===== src/rtl/clock_setter.sv =====
// Time/date editor: debounces the three pushbuttons, edits a shadow copy of the
// counter fields one at a time and pulses load when the edit sequence completes.
module clock_setter #(
  parameter int DEBOUNCE_CYCLES = 16,
  parameter int RESET_YEAR      = 2024
) (
  input  logic        clk,
  input  logic        rst,
  input  logic        butt_increase,
  input  logic        butt_decrease,
  input  logic        butt_change,
  input  logic [5:0]  cur_sec,
  input  logic [5:0]  cur_min,
  input  logic [4:0]  cur_hour,
  input  logic [4:0]  cur_day,
  input  logic [3:0]  cur_month,
  input  logic [13:0] cur_year,
  output logic [5:0]  set_sec,
  output logic [5:0]  set_min,
  output logic [4:0]  set_hour,
  output logic [4:0]  set_day,
  output logic [3:0]  set_month,
  output logic [13:0] set_year,
  output logic        load,
  output logic        editing,
  output logic [2:0]  field_sel
);

  localparam int CW = $clog2(DEBOUNCE_CYCLES + 1);

  typedef enum logic [2:0] {
    RUN     = 3'd0,
    E_HOUR  = 3'd1,
    E_MIN   = 3'd2,
    E_SEC   = 3'd3,
    E_DAY   = 3'd4,
    E_MONTH = 3'd5,
    E_YEAR  = 3'd6
  } state_t;

  function automatic logic [4:0] dim(input logic [3:0] m, input logic [13:0] y);
    case (m)
      4'd4, 4'd6, 4'd9, 4'd11: dim = 5'd30;
      4'd2:                    dim = (y[1:0] == 2'd0) ? 5'd29 : 5'd28;
      default:                 dim = 5'd31;
    endcase
  endfunction

  function automatic logic [4:0] clamp_day(input logic [4:0] d, input logic [4:0] lim);
    clamp_day = (d > lim) ? lim : d;
  endfunction

  // Bit order everywhere below: [0] increase, [1] decrease, [2] change.
  logic [2:0]    raw, sync1, sync2, deb, deb_d, ev;
  logic [CW-1:0] cnt [3];

  assign raw = {butt_change, butt_decrease, butt_increase};

  always_ff @(posedge clk) begin
    if (rst) begin
      sync1 <= '0;
      sync2 <= '0;
      deb   <= '0;
      deb_d <= '0;
      ev    <= '0;
      for (int i = 0; i < 3; i++) cnt[i] <= '0;
    end else begin
      sync1 <= raw;
      sync2 <= sync1;
      deb_d <= deb;
      ev    <= deb & ~deb_d;
      for (int i = 0; i < 3; i++) begin
        if (sync2[i] != deb[i]) begin
          if (cnt[i] == CW'(DEBOUNCE_CYCLES - 1)) begin
            deb[i] <= sync2[i];
            cnt[i] <= '0;
          end else begin
            cnt[i] <= cnt[i] + CW'(1);
          end
        end else begin
          cnt[i] <= '0;
        end
      end
    end
  end

  // Change has priority; inc and dec together cancel.
  logic chg, inc, dec;
  assign chg = ev[2];
  assign inc = ev[0] & ~ev[1] & ~ev[2];
  assign dec = ev[1] & ~ev[0] & ~ev[2];

  state_t      state, state_n;
  logic [5:0]  sec, sec_n, min, min_n;
  logic [4:0]  hour, hour_n, day, day_n;
  logic [3:0]  month, month_n;
  logic [13:0] year, year_n;
  logic        load_n;

  logic [3:0]  cap_month;
  logic [13:0] cap_year;
  logic [4:0]  cap_dim, cap_day, cur_dim;

  assign cap_month = (cur_month == 4'd0 || cur_month > 4'd12) ? 4'd1 : cur_month;
  assign cap_year  = (cur_year > 14'd9999) ? 14'd0 : cur_year;
  assign cap_dim   = dim(cap_month, cap_year);
  assign cap_day   = (cur_day == 5'd0) ? 5'd1 : clamp_day(cur_day, cap_dim);
  assign cur_dim   = dim(month, year);

  always_comb begin
    state_n = state;
    sec_n   = sec;
    min_n   = min;
    hour_n  = hour;
    day_n   = day;
    month_n = month;
    year_n  = year;
    load_n  = 1'b0;
    case (state)
      RUN: if (chg) begin
        sec_n   = (cur_sec > 6'd59) ? 6'd0 : cur_sec;
        min_n   = (cur_min > 6'd59) ? 6'd0 : cur_min;
        hour_n  = (cur_hour > 5'd23) ? 5'd0 : cur_hour;
        day_n   = cap_day;
        month_n = cap_month;
        year_n  = cap_year;
        state_n = E_HOUR;
      end
      E_HOUR: begin
        if (chg)      state_n = E_MIN;
        else if (inc) hour_n = (hour >= 5'd23) ? 5'd0 : hour + 5'd1;
        else if (dec) hour_n = (hour == 5'd0) ? 5'd23 : hour - 5'd1;
      end
      E_MIN: begin
        if (chg)      state_n = E_SEC;
        else if (inc) min_n = (min >= 6'd59) ? 6'd0 : min + 6'd1;
        else if (dec) min_n = (min == 6'd0) ? 6'd59 : min - 6'd1;
      end
      E_SEC: begin
        if (chg)      state_n = E_DAY;
        else if (inc) sec_n = (sec >= 6'd59) ? 6'd0 : sec + 6'd1;
        else if (dec) sec_n = (sec == 6'd0) ? 6'd59 : sec - 6'd1;
      end
      E_DAY: begin
        if (chg)      state_n = E_MONTH;
        else if (inc) day_n = (day >= cur_dim) ? 5'd1 : day + 5'd1;
        else if (dec) day_n = (day <= 5'd1) ? cur_dim : day - 5'd1;
      end
      E_MONTH: begin
        if (chg) state_n = E_YEAR;
        else if (inc || dec) begin
          if (inc) month_n = (month >= 4'd12) ? 4'd1 : month + 4'd1;
          else     month_n = (month <= 4'd1) ? 4'd12 : month - 4'd1;
          day_n = clamp_day(day, dim(month_n, year));
        end
      end
      E_YEAR: begin
        if (chg) begin
          state_n = RUN;
          load_n  = 1'b1;
        end else if (inc || dec) begin
          if (inc) year_n = (year >= 14'd9999) ? 14'd0 : year + 14'd1;
          else     year_n = (year == 14'd0) ? 14'd9999 : year - 14'd1;
          day_n = clamp_day(day, dim(month, year_n));
        end
      end
      default: state_n = RUN;
    endcase
  end

  always_ff @(posedge clk) begin
    if (rst) begin
      state   <= RUN;
      sec     <= 6'd0;
      min     <= 6'd0;
      hour    <= 5'd0;
      day     <= 5'd1;
      month   <= 4'd1;
      year    <= 14'(RESET_YEAR);
      load    <= 1'b0;
      editing <= 1'b0;
    end else begin
      state   <= state_n;
      sec     <= sec_n;
      min     <= min_n;
      hour    <= hour_n;
      day     <= day_n;
      month   <= month_n;
      year    <= year_n;
      load    <= load_n;
      editing <= (state_n != RUN);
    end
  end

  assign set_sec   = sec;
  assign set_min   = min;
  assign set_hour  = hour;
  assign set_day   = day;
  assign set_month = month;
  assign set_year  = year;
  assign field_sel = state;

endmodule


===== config.mk =====
export PLATFORM = asap7
export DESIGN_NAME = clock_setter
export DESIGN_NICKNAME = d
export VERILOG_FILES = /design/src/rtl/clock_setter.sv
export SDC_FILE = /design/constraint.sdc
export NUM_CORES = 1
export LEC_CHECK = 0
export BUFFER_PORTS_ARGS = -buffer_cell BUFx2_ASAP7_75t_R
export CORE_MARGIN = 0.75
export CORE_UTILIZATION = 38
export CORNER = TC
export CTS_BUF_LIST = BUFx8_ASAP7_75t_R
export DETAILED_ROUTE_END_ITERATION = 16
export PLACE_DENSITY = 0.56
export SETUP_SLACK_MARGIN = 5.0
export SLEW_MARGIN = 15
export SYNTH_ARGS = -nofsm -noshare
export SYNTH_HDL_FRONTEND = slang
export SYNTH_SLANG_ARGS = --single-unit
export TNS_END_PERCENT = 30

===== constraint.sdc =====
# times in ps, capacitances in fF
create_clock -name clk -period 350 [get_ports clk]
set_input_delay 70 -clock clk [delete_from_list [all_inputs] [get_ports clk]]
set_output_delay 70 -clock clk [all_outputs]
set_load 0.5 [all_outputs]

==> results.cfg, run 1 <==
[synth]
synth_area_per_cell_um2 = 0.116
synthCells = 730
synth.top_cell.area_share_pct = 25.9
synth.area.top_cells = DFFHQNx1 (26%), AO21x1 (6.6%), AND3x1 (6.3%)
ys_seq_elements = 75
async_flop_share_pct = 0
ys_warn_count = 1
ys.flop_type = DFFHQNx1
ys_types = 37
seq_area_frac_synth_pct = 25.9
synth_largest_area_cell = DFFHQNx1
syn_area_um2 = 84.3
syn-num-nets = 775

[timing]
fin_crit_sh_pct = 96.2
skew_ps = 3.94
min_period_ps = 337
finalWorstSetupSlack_ps = 13.1
finalSetupViolCount = 0
rsz0062_at_grt = false
finalMaxSlewViolations = 0
worstMarginPinSlew_ps = 106
hold_viol = 0
tns_ps = 0
maxSlewHeadroom_pct = 67.0
fmax_mhz = 2970
whs_ps = 31.0

[global_routing]
grt_pass1_wl_um = 3300
grt_start_max_net_pins = 47
grt_usage_pct = 9.54
grt_pass1_vias = 6777
overflow = 0

[worst_setup_path]
path_cells = BUFx3 -> NOR2x1 -> AND2x2 -> BUFx6f -> AND2x2 -> NOR2x1 -> AO221x1 -> OA211x2
reg2regPathDepth = 8
slowest_delay_ps = 71
crit_arrival_ps = 387
worst_path_max_delay_cell = DFFHQNx1
cp_num_cells = 8
rrSetupSlack_ps = 13
crit_family = simple AND/OR/NAND/NOR gates
critPathKind = flop to flop
critPathCaptureType = flop
required_ps = 400
crit_path_max_fanout = 14
crit_path_start_kind = flop
critPathBufInv = 2

[clock_network]
clkSinkCount = 75
cts-root-buf = BUFx8
cts_tree = built
h-tree-depth = 3
cts_hold_buf = 0
clk_pin_slew_ps = 20
cts_buffers = 9
clockBufferDepth = 2
clock_latency_ps = 56

[route]
vias = 7372
drt-total-wl_um = 2120
postRouteAntennaNets = 0
drc = 0
drtIter0Drc = 169
routedWlPerCell_um = 2.23
detail_route.vias_per_cell = 7.74
dr.pass1.iters = 4

[floorplanning]
ioPinCount = 90
die_width_um = 16.4
die_area_um2 = 269
initial_core_util_pct = 39.0
chipHeight_um = 16.4
rows = 54
design.core.area_um2 = 217

[pwr]
switching_power_uw = 128
p_comb_share_pct = 6.6
p_int_uw = 369
clockPowerShare_pct = 42.1
leakage_nw = 108
seqPwrFrac_pct = 51.3
power_uw = 497
p_per_area_nw_per_um2 = 5080
sw_frac_of_total_pct = 25.8
vdd_drop_max_mv = 2.63

[cells_and_area]
final_cell_mix = BUFx2 (89), INVx1 (77), DFFHQNx1 (74)
num_antenna_cells = 0
drive_above_1_share_pct = 39.0
area_growth_pct = 16.0
postLayoutCoreUtil_pct = 45.2
final_cell_area_um2 = 97.8
layout_commonest_cell = BUFx2
stdcell_count = 952
final_nets = 884

[worst_hold_path]
holdCritPathClass = input port to flop
hold_depth = 2

[status]
status = finished clean

[place]
dp_cells = 936
gp_congestion = 0.610
numPortBuffers = 89
place_hpwl_um = 1590
dp_slack_ps = 8.88
dpl_cell_area_um2 = 95.4

[job]
cap_violations = 0
[flip-flops by register name, indices dropped and copies added (netlist names), 3 cells and up]
| name | count |
|---|---|
| sync1 | 3 |
| deb_d | 3 |
| set_year | 14 |
| deb | 3 |
| set_month | 4 |
| set_min | 6 |
| field_sel | 3 |
| sync2 | 3 |
| set_sec | 6 |
| ev | 3 |
| cnt | 15 |
| set_day | 5 |
| set_hour | 5 |
[synthesized netlist by cell type, drive strengths merged (3+ instances only)]
cell	instances
NOR2	26
DFFHQN	75
AND4	16
AND2	37
AOI21	15
INV	78
OA31	4
OAI21	15
AND3	64
NAND2	45
OAI22	3
BUF	44
OR3	44
OR2	20
OR4	14
AOI211	4
XNOR2	14
AO32	13
AO221	32
OA211	34
AO21	64
OA21	43
OR5	5
XOR2	12
[power by group through the flow]
stage | clock network, mW | registers, mW | logic, mW
2_1_floorplan | 0 | 0.265 | 0.0184
3_3_place_gp | 0 | 0.265 | 0.0325
3_5_place_dp | 0 | 0.265 | 0.0328
4_1_cts | 0.213 | 0.255 | 0.0329
5_1_grt | 0.220 | 0.255 | 0.0343
6_report | 0.210 | 0.255 | 0.0327
[logic make-up (layout without fill, tap and decap cells)]
kind of cell | count (synthesis) | after routing | synth area share (%)
AND/OR/NAND/NOR | 276 | 276 | 29.7
AO/OA/AOI/OAI | 230 | 230 | 31.0
buffers and inverters | 122 | 236 | 8.28
flip-flops | 75 | 75 | 25.9
XOR/XNOR | 26 | 26 | 4.96
adder cells (fa/ha/maj) | 1 | 1 | 0.156
[worst paths after layout]
path | end | start
worst max-delay path | set_year[1] | field_sel[1]
worst min-delay path | sync1[1] | butt_decrease
worst max register to register | set_year[1] | field_sel[1]
worst min register to register | sync2[0] | sync1[0]
[area by class of cell]
type                       instances  area (um2)
fill                            1112         119
multi-input combinational        533        55.5
sequential                        75        21.9
timing repair buffer             142        11.4
inverter                          78        3.46
tap                              108        3.15
clock buffer                       9        1.57
clock inverter                     7       0.860
[repair_timing]
action,4_1_cts,5_1_grt
setup buffers,0,0
endpoints found under the setup margin,0,3
resized for setup,0,2
[metal layers]
metal  vias up  global-route usage [%]  routed length [um]
M1        2852                       -                   -
M2        3967                    22.3                 812
M3         493                    19.3                1030
M4          60                    2.81                 227
M5           0                    1.79                  45
M6           0                       0                   0
M7           -                       0                   0
Note: power is estimated with default switching activity, not from simulation.
==> inputs of run 2 (changes only) <==
--- a/config.mk
+++ b/config.mk
@@ -6,6 +6,7 @@
 export NUM_CORES = 1
 export LEC_CHECK = 0
 export BUFFER_PORTS_ARGS = -buffer_cell BUFx2_ASAP7_75t_R
+export CORE_ASPECT_RATIO = 0.8
 export CORE_MARGIN = 0.75
 export CORE_UTILIZATION = 38
 export CORNER = TC
==> results.cfg, run 2 (synthesized netlist as in run 1, its figures left out) <==
[status]
status = finished clean

[global_routing]
overflow = 0
grt_pass1_vias = 6621
grt_start_max_net_pins = 26
grt_pass1_wl_um = 3300
grt_usage_pct = 9.45

[floorplanning]
die_area_um2 = 269
design.core.area_um2 = 220
ioPinCount = 90
initial_core_util_pct = 38.3
die_width_um = 18.2
rows = 49
chipHeight_um = 14.8

[worst_hold_path]
holdCritPathClass = input port to flop
holdPathEnd = sync1[1]
min_from = butt_decrease
hold_depth = 2

[worst_setup_path]
required_ps = 400
crit_top_cell = OA211x2
reg2regPathDepth = 7
slowest_delay_ps = 77
rrSetupSlack_ps = 14
path_cells = OR4x1 -> AND2x2 -> OA211x2 -> OA211x2 -> OR2x2 -> AO21x1 -> AO32x1
critPathCaptureType = flop
regToRegStartpoint = set_year[1]
reg2reg_to = set_year[2]
crit_family = compound AO/OA/AOI/OAI gates
crit_path_start_kind = flop
crit_arrival_ps = 385
worst_path_max_delay_cell = DFFHQNx2
crit_path_max_fanout = 11
critPathBufInv = 0
critPathKind = flop to flop

[cells_and_area]
fillers = 1152
layout_commonest_cell = BUFx2
postLayoutCoreUtil_pct = 44.1
num_antenna_cells = 0
drive_above_1_share_pct = 38.9
top_register = cnt
final_nets = 881
largest_reg_flops = 15
final_cell_mix = BUFx2 (89), INVx1 (76), DFFHQNx1 (73)
area_growth_pct = 15.0

[clock_network]
cts-root-buf = BUFx8
clock_latency_ps = 56
clkSinkCount = 75
cts_tree = built
cts_buffers = 9
clockBufferDepth = 2
h-tree-depth = 3
post-cts-setup-buffers = 0
clk_pin_slew_ps = 17

[route]
vias = 7339
m2Wirelength_um = 877
detail_route.vias_per_cell = 7.82
drc = 0
wl_m4_um = 177
routedWlPerCell_um = 2.24
drtIter0Drc = 255
dr.pass1.iters = 4
dr_wl_m3_um = 999
drt-total-wl_um = 2100
postRouteAntennaNets = 0

[pwr]
p_comb_share_pct = 6.6
p_int_uw = 376
vdd_drop_max_mv = 2.14
sw_frac_of_total_pct = 24.2
p_per_area_nw_per_um2 = 5110
leakage_nw = 107
clockPowerShare_pct = 41.8
switching_power_uw = 120
seqPwrFrac_pct = 51.6

[timing]
fmax_mhz = 2980
fin_crit_sh_pct = 95.9
finalSetupViolCount = 0
min_period_ps = 336
tns_ps = 0
worstMarginPinSlew_ps = 99.1
hold_viol = 0
rsz0062_at_grt = false
skew_ps = 3.66
maxSlewHeadroom_pct = 69.0
finalMaxSlewViolations = 0

[place]
gp_congestion = 0.585
place_hpwl_um = 1630
numPortBuffers = 89

[job]
cap_violations = 0
==> run 2: changes by cell type in the layout (fill, tap and decap cells not counted) <==
| cell | delta |
|---|---|
| INVx4 | +3 |
| BUFx6f | -2 |
| INVx3 | -2 |
| BUFx3 | -1 |
| BUFx8 | +1 |
| CKINVDCx6p67 | -1 |
| DFFHQNx1 | -1 |
| DFFHQNx2 | +1 |
| INVx1 | -1 |
| INVx6 | -1 |
==> run 2: area by class of cell <==
type / count / area [um2] / area share (%)
Multi-Input combinational cell: 533 / 55.5 / 57.2
Sequential cell: 75 / 21.9 / 22.6
Timing Repair Buffer: 139 / 11.0 / 11.4
Inverter: 78 / 3.46 / 3.56
Tap cell: 98 / 2.86 / 2.95
Clock buffer: 10 / 1.75 / 1.80
Clock inverter: 5 / 0.467 / 0.481
==> run 2: layer usage <==
| layer | track usage (%) | part of all wire (%) |
|---|---|---|
| M4 | 2.35 | 8.4 |
| M3 | 18.4 | 48 |
| M7 | 0 | 0 |
| M2 | 23.4 | 42 |
| M5 | 1.79 | 2.2 |
| M6 | 0 | 0 |
==> run 2: worst max path at each step <==
stage,startpoint,end,slack [ps],depth (start not counted)
final,set_year[1],set_year[2],14,7
after global routing,set_year[1],set_year[2],7,7
after CTS,set_year[1],set_year[2],15,7
after detailed placement,ev[1],set_day[2],1,7
after global placement,ev[1],set_day[0],8,7
after floorplan,set_year[1],set_year[13],17,8
==> run 2: worst register-to-register path: cells and delay by family, from the launching register on <==
family          cells  stage delay (ps)
flops               1               77
simple gates        3              112
compound gates      4              142
==> run 2: stage by stage <==
| step | setup slack (ps) | total power [mW] | cells | instance area (um2) | hold WS [ps] |
|---|---|---|---|---|---|
| 6_report | 14.5 | 0.496 | 938 | 97.0 | 33.7 |
| 3_5_place_dp | 1.19 | 0.297 | 923 | 94.7 | 49.1 |
| 3_3_place_gp | 8.45 | 0.297 | 923 | 94.7 | 49.4 |
| 5_1_grt | 6.76 | 0.509 | 938 | 97.0 | 31.5 |
| 2_1_floorplan | 17.3 | 0.283 | 730 | 84.3 | 48.9 |
| 4_1_cts | 14.8 | 0.500 | 938 | 96.9 | 32.1 |
==> run 2: repair_timing <==
| item | 4_1_cts | 5_1_grt |
|---|---|---|
| endpoints found under the setup margin | 3 | 1 |
| hold buffers | 0 | 0 |
| gates cloned | 0 | 0 |
| gates resized for setup | 1 | 2 |
==> run 2: power by group through the flow <==
| stage | Combinational (mW) | Sequential, mW | Clock, mW |
|---|---|---|---|
| after floorplan | 0.0184 | 0.265 | 0 |
| after global routing | 0.0347 | 0.255 | 0.219 |
| after detailed placement | 0.0327 | 0.265 | 0 |
| final | 0.0328 | 0.256 | 0.207 |
| after CTS | 0.0328 | 0.256 | 0.211 |
| after global placement | 0.0326 | 0.265 | 0 |
==> inputs of run 3 (changes only) <==
--- a/config.mk
+++ b/config.mk
@@ -12,9 +12,8 @@
 export CORNER = TC
 export CTS_BUF_LIST = BUFx8_ASAP7_75t_R
 export DETAILED_ROUTE_END_ITERATION = 16
-export PLACE_DENSITY = 0.56
+export MAX_ROUTING_LAYER = M5
 export SETUP_SLACK_MARGIN = 5.0
-export SLEW_MARGIN = 15
 export SYNTH_ARGS = -nofsm -noshare
 export SYNTH_HDL_FRONTEND = slang
 export SYNTH_SLANG_ARGS = --single-unit
==> results.cfg, run 3 (synthesized netlist as in run 1, its figures left out) <==
[floorplanning]
rows = 49
die_area_um2 = 269
chipHeight_um = 14.8
ioPinCount = 90
die_width_um = 18.2
initial_core_util_pct = 38.3
design.core.area_um2 = 220

[worst_setup_path]
regToRegStartpoint = set_year[0]
endpoint = set_year[5]
critPathCaptureType = flop
reg2regPathDepth = 8
critPathKind = flop to flop
crit_start = set_year[0]
rrSetupSlack_ps = 11
crit_arrival_ps = 393
reg2reg_to = set_year[5]
required_ps = 404
crit_path_max_fanout = 15
crit_path_start_kind = flop

[cells_and_area]
top_register = cnt
final_cell_mix = BUFx2 (89), INVx1 (76), DFFHQNx1 (73)
final_cell_area_um2 = 98.0
fillers = 1150
area_growth_pct = 16.2
regArea_um2 = 21.9
largest_reg_flops = 15
final_nets = 882
num_antenna_cells = 0
layout_commonest_cell = BUFx2
drive_above_1_share_pct = 39.1
multi_input_area_um2 = 55.5

[pwr]
vdd_drop_max_mv = 2.63
leakage_nw = 108
p_per_area_nw_per_um2 = 5120
p_int_uw = 370
sw_frac_of_total_pct = 26.3
seqPwrFrac_pct = 50.8
switching_power_uw = 132
p_comb_share_pct = 6.6
clockPowerShare_pct = 42.6

[timing]
hold_viol = 0
finalWorstSetupSlack_ps = 10.6
rsz0062_at_grt = true
skew_ps = 4.43
tns_ps = 0
fin_crit_sh_pct = 97.0
finalMaxSlewViolations = 0
maxSlewHeadroom_pct = 62.4
min_period_ps = 339
fmax_mhz = 2950
finalSetupViolCount = 0
worstMarginPinSlew_ps = 120

[global_routing]
grt_start_max_net_pins = 27
grt_pass1_wl_um = 3150
overflow = 0
grt_usage_pct = 11.7
grt_pass1_vias = 6267

[job]
cap_violations = 0

[clock_network]
h-tree-depth = 3
cts-root-buf = BUFx8
clockBufferDepth = 2
cts_buffers = 9
cts_tree = built
clk_pin_slew_ps = 20
post-cts-setup-buffers = 0
clkSinkCount = 75
clock_latency_ps = 57

[worst_hold_path]
holdCritPathClass = input port to flop
min_from = butt_increase
hold_depth = 2

[route]
drt-total-wl_um = 2030
drtIter0Drc = 182
drc = 0
detail_route.vias_per_cell = 7.73
routedWlPerCell_um = 2.16
vias = 7267
dr.pass1.iters = 4
postRouteAntennaNets = 0

[place]
gp_congestion = 0.631
numPortBuffers = 89
dpl_cell_area_um2 = 94.9
dp_slack_ps = 6.28
place_hpwl_um = 1550

[status]
status = finished clean
[run 3: cell types whose count changed in the layout (fill, tap and decap cells not counted)]
cell,before,now
BUFx8,10,9
CKINVDCx6p67,0,1
INVx2,1,3
BUFx6f,3,4
CKINVDCx5p33,0,3
INVx4,3,0
INVx5,2,1
[run 3: layout make-up]
| cell class | instances | area share [%] |
|---|---|---|
| Clock inverter | 7 | 1.56 |
| Multi-Input combinational cell | 533 | 56.6 |
| Sequential cell | 75 | 22.3 |
| Clock buffer | 9 | 1.61 |
| Inverter | 78 | 3.53 |
| Timing Repair Buffer | 140 | 11.4 |
| Tap cell | 98 | 2.92 |
[run 3: repair_timing]
item | CTS | global route
gates resized for setup | 0 | 3
hold buffers | 0 | 0
endpoints found under the setup margin | 0 | 9
[run 3: how the worst min path moves through the flow]
stage | endpoint
floorplan | sync2[0]
global placement | sync2[0]
detailed placement | sync2[0]
CTS | sync1[0]
global route | sync1[2]
finish | sync1[0]
[run 3: routing by layer]
layer | vias up | track usage (%) | wire, um
M5 | 0 | 1.78 | 41
M7 | - | - | 0
M2 | 3885 | 24.0 | 892
M1 | 2848 | - | -
M4 | 59 | 2.19 | 199
M6 | 0 | - | 0
M3 | 475 | 16.1 | 899
[run 3: power by group through the flow]
stage / logic (mW) / registers, mW / clock network [mW]
global placement: 0.0329 / 0.265 / 0
CTS: 0.0330 / 0.255 / 0.216
detailed placement: 0.0329 / 0.265 / 0
floorplan: 0.0184 / 0.265 / 0
global route: 0.0346 / 0.255 / 0.224
finish: 0.0329 / 0.255 / 0.214
[run 3: metrics by stage]
stage | power [mW] | hold WS (ps) | std cells | util, %
after detailed placement | 0.298 | 49.5 | 924 | 43.1
after floorplan | 0.283 | 48.9 | 730 | -
after CTS | 0.504 | 29.3 | 940 | 44.5
after global placement | 0.298 | 48.8 | 924 | 43.1
final | 0.502 | 29.8 | 940 | 44.5
after global routing | 0.513 | 27.7 | 940 | 44.5
[run 3: worst max-delay path: stages (launching register included)]
cell	delay (ps)
DFFHQNx2	81
OR4x1	57
AND2x2	30
OA211x2	38
BUFx6f	26
AO32x1	35
OR3x1	30
AND3x1	16
AO21x1	19
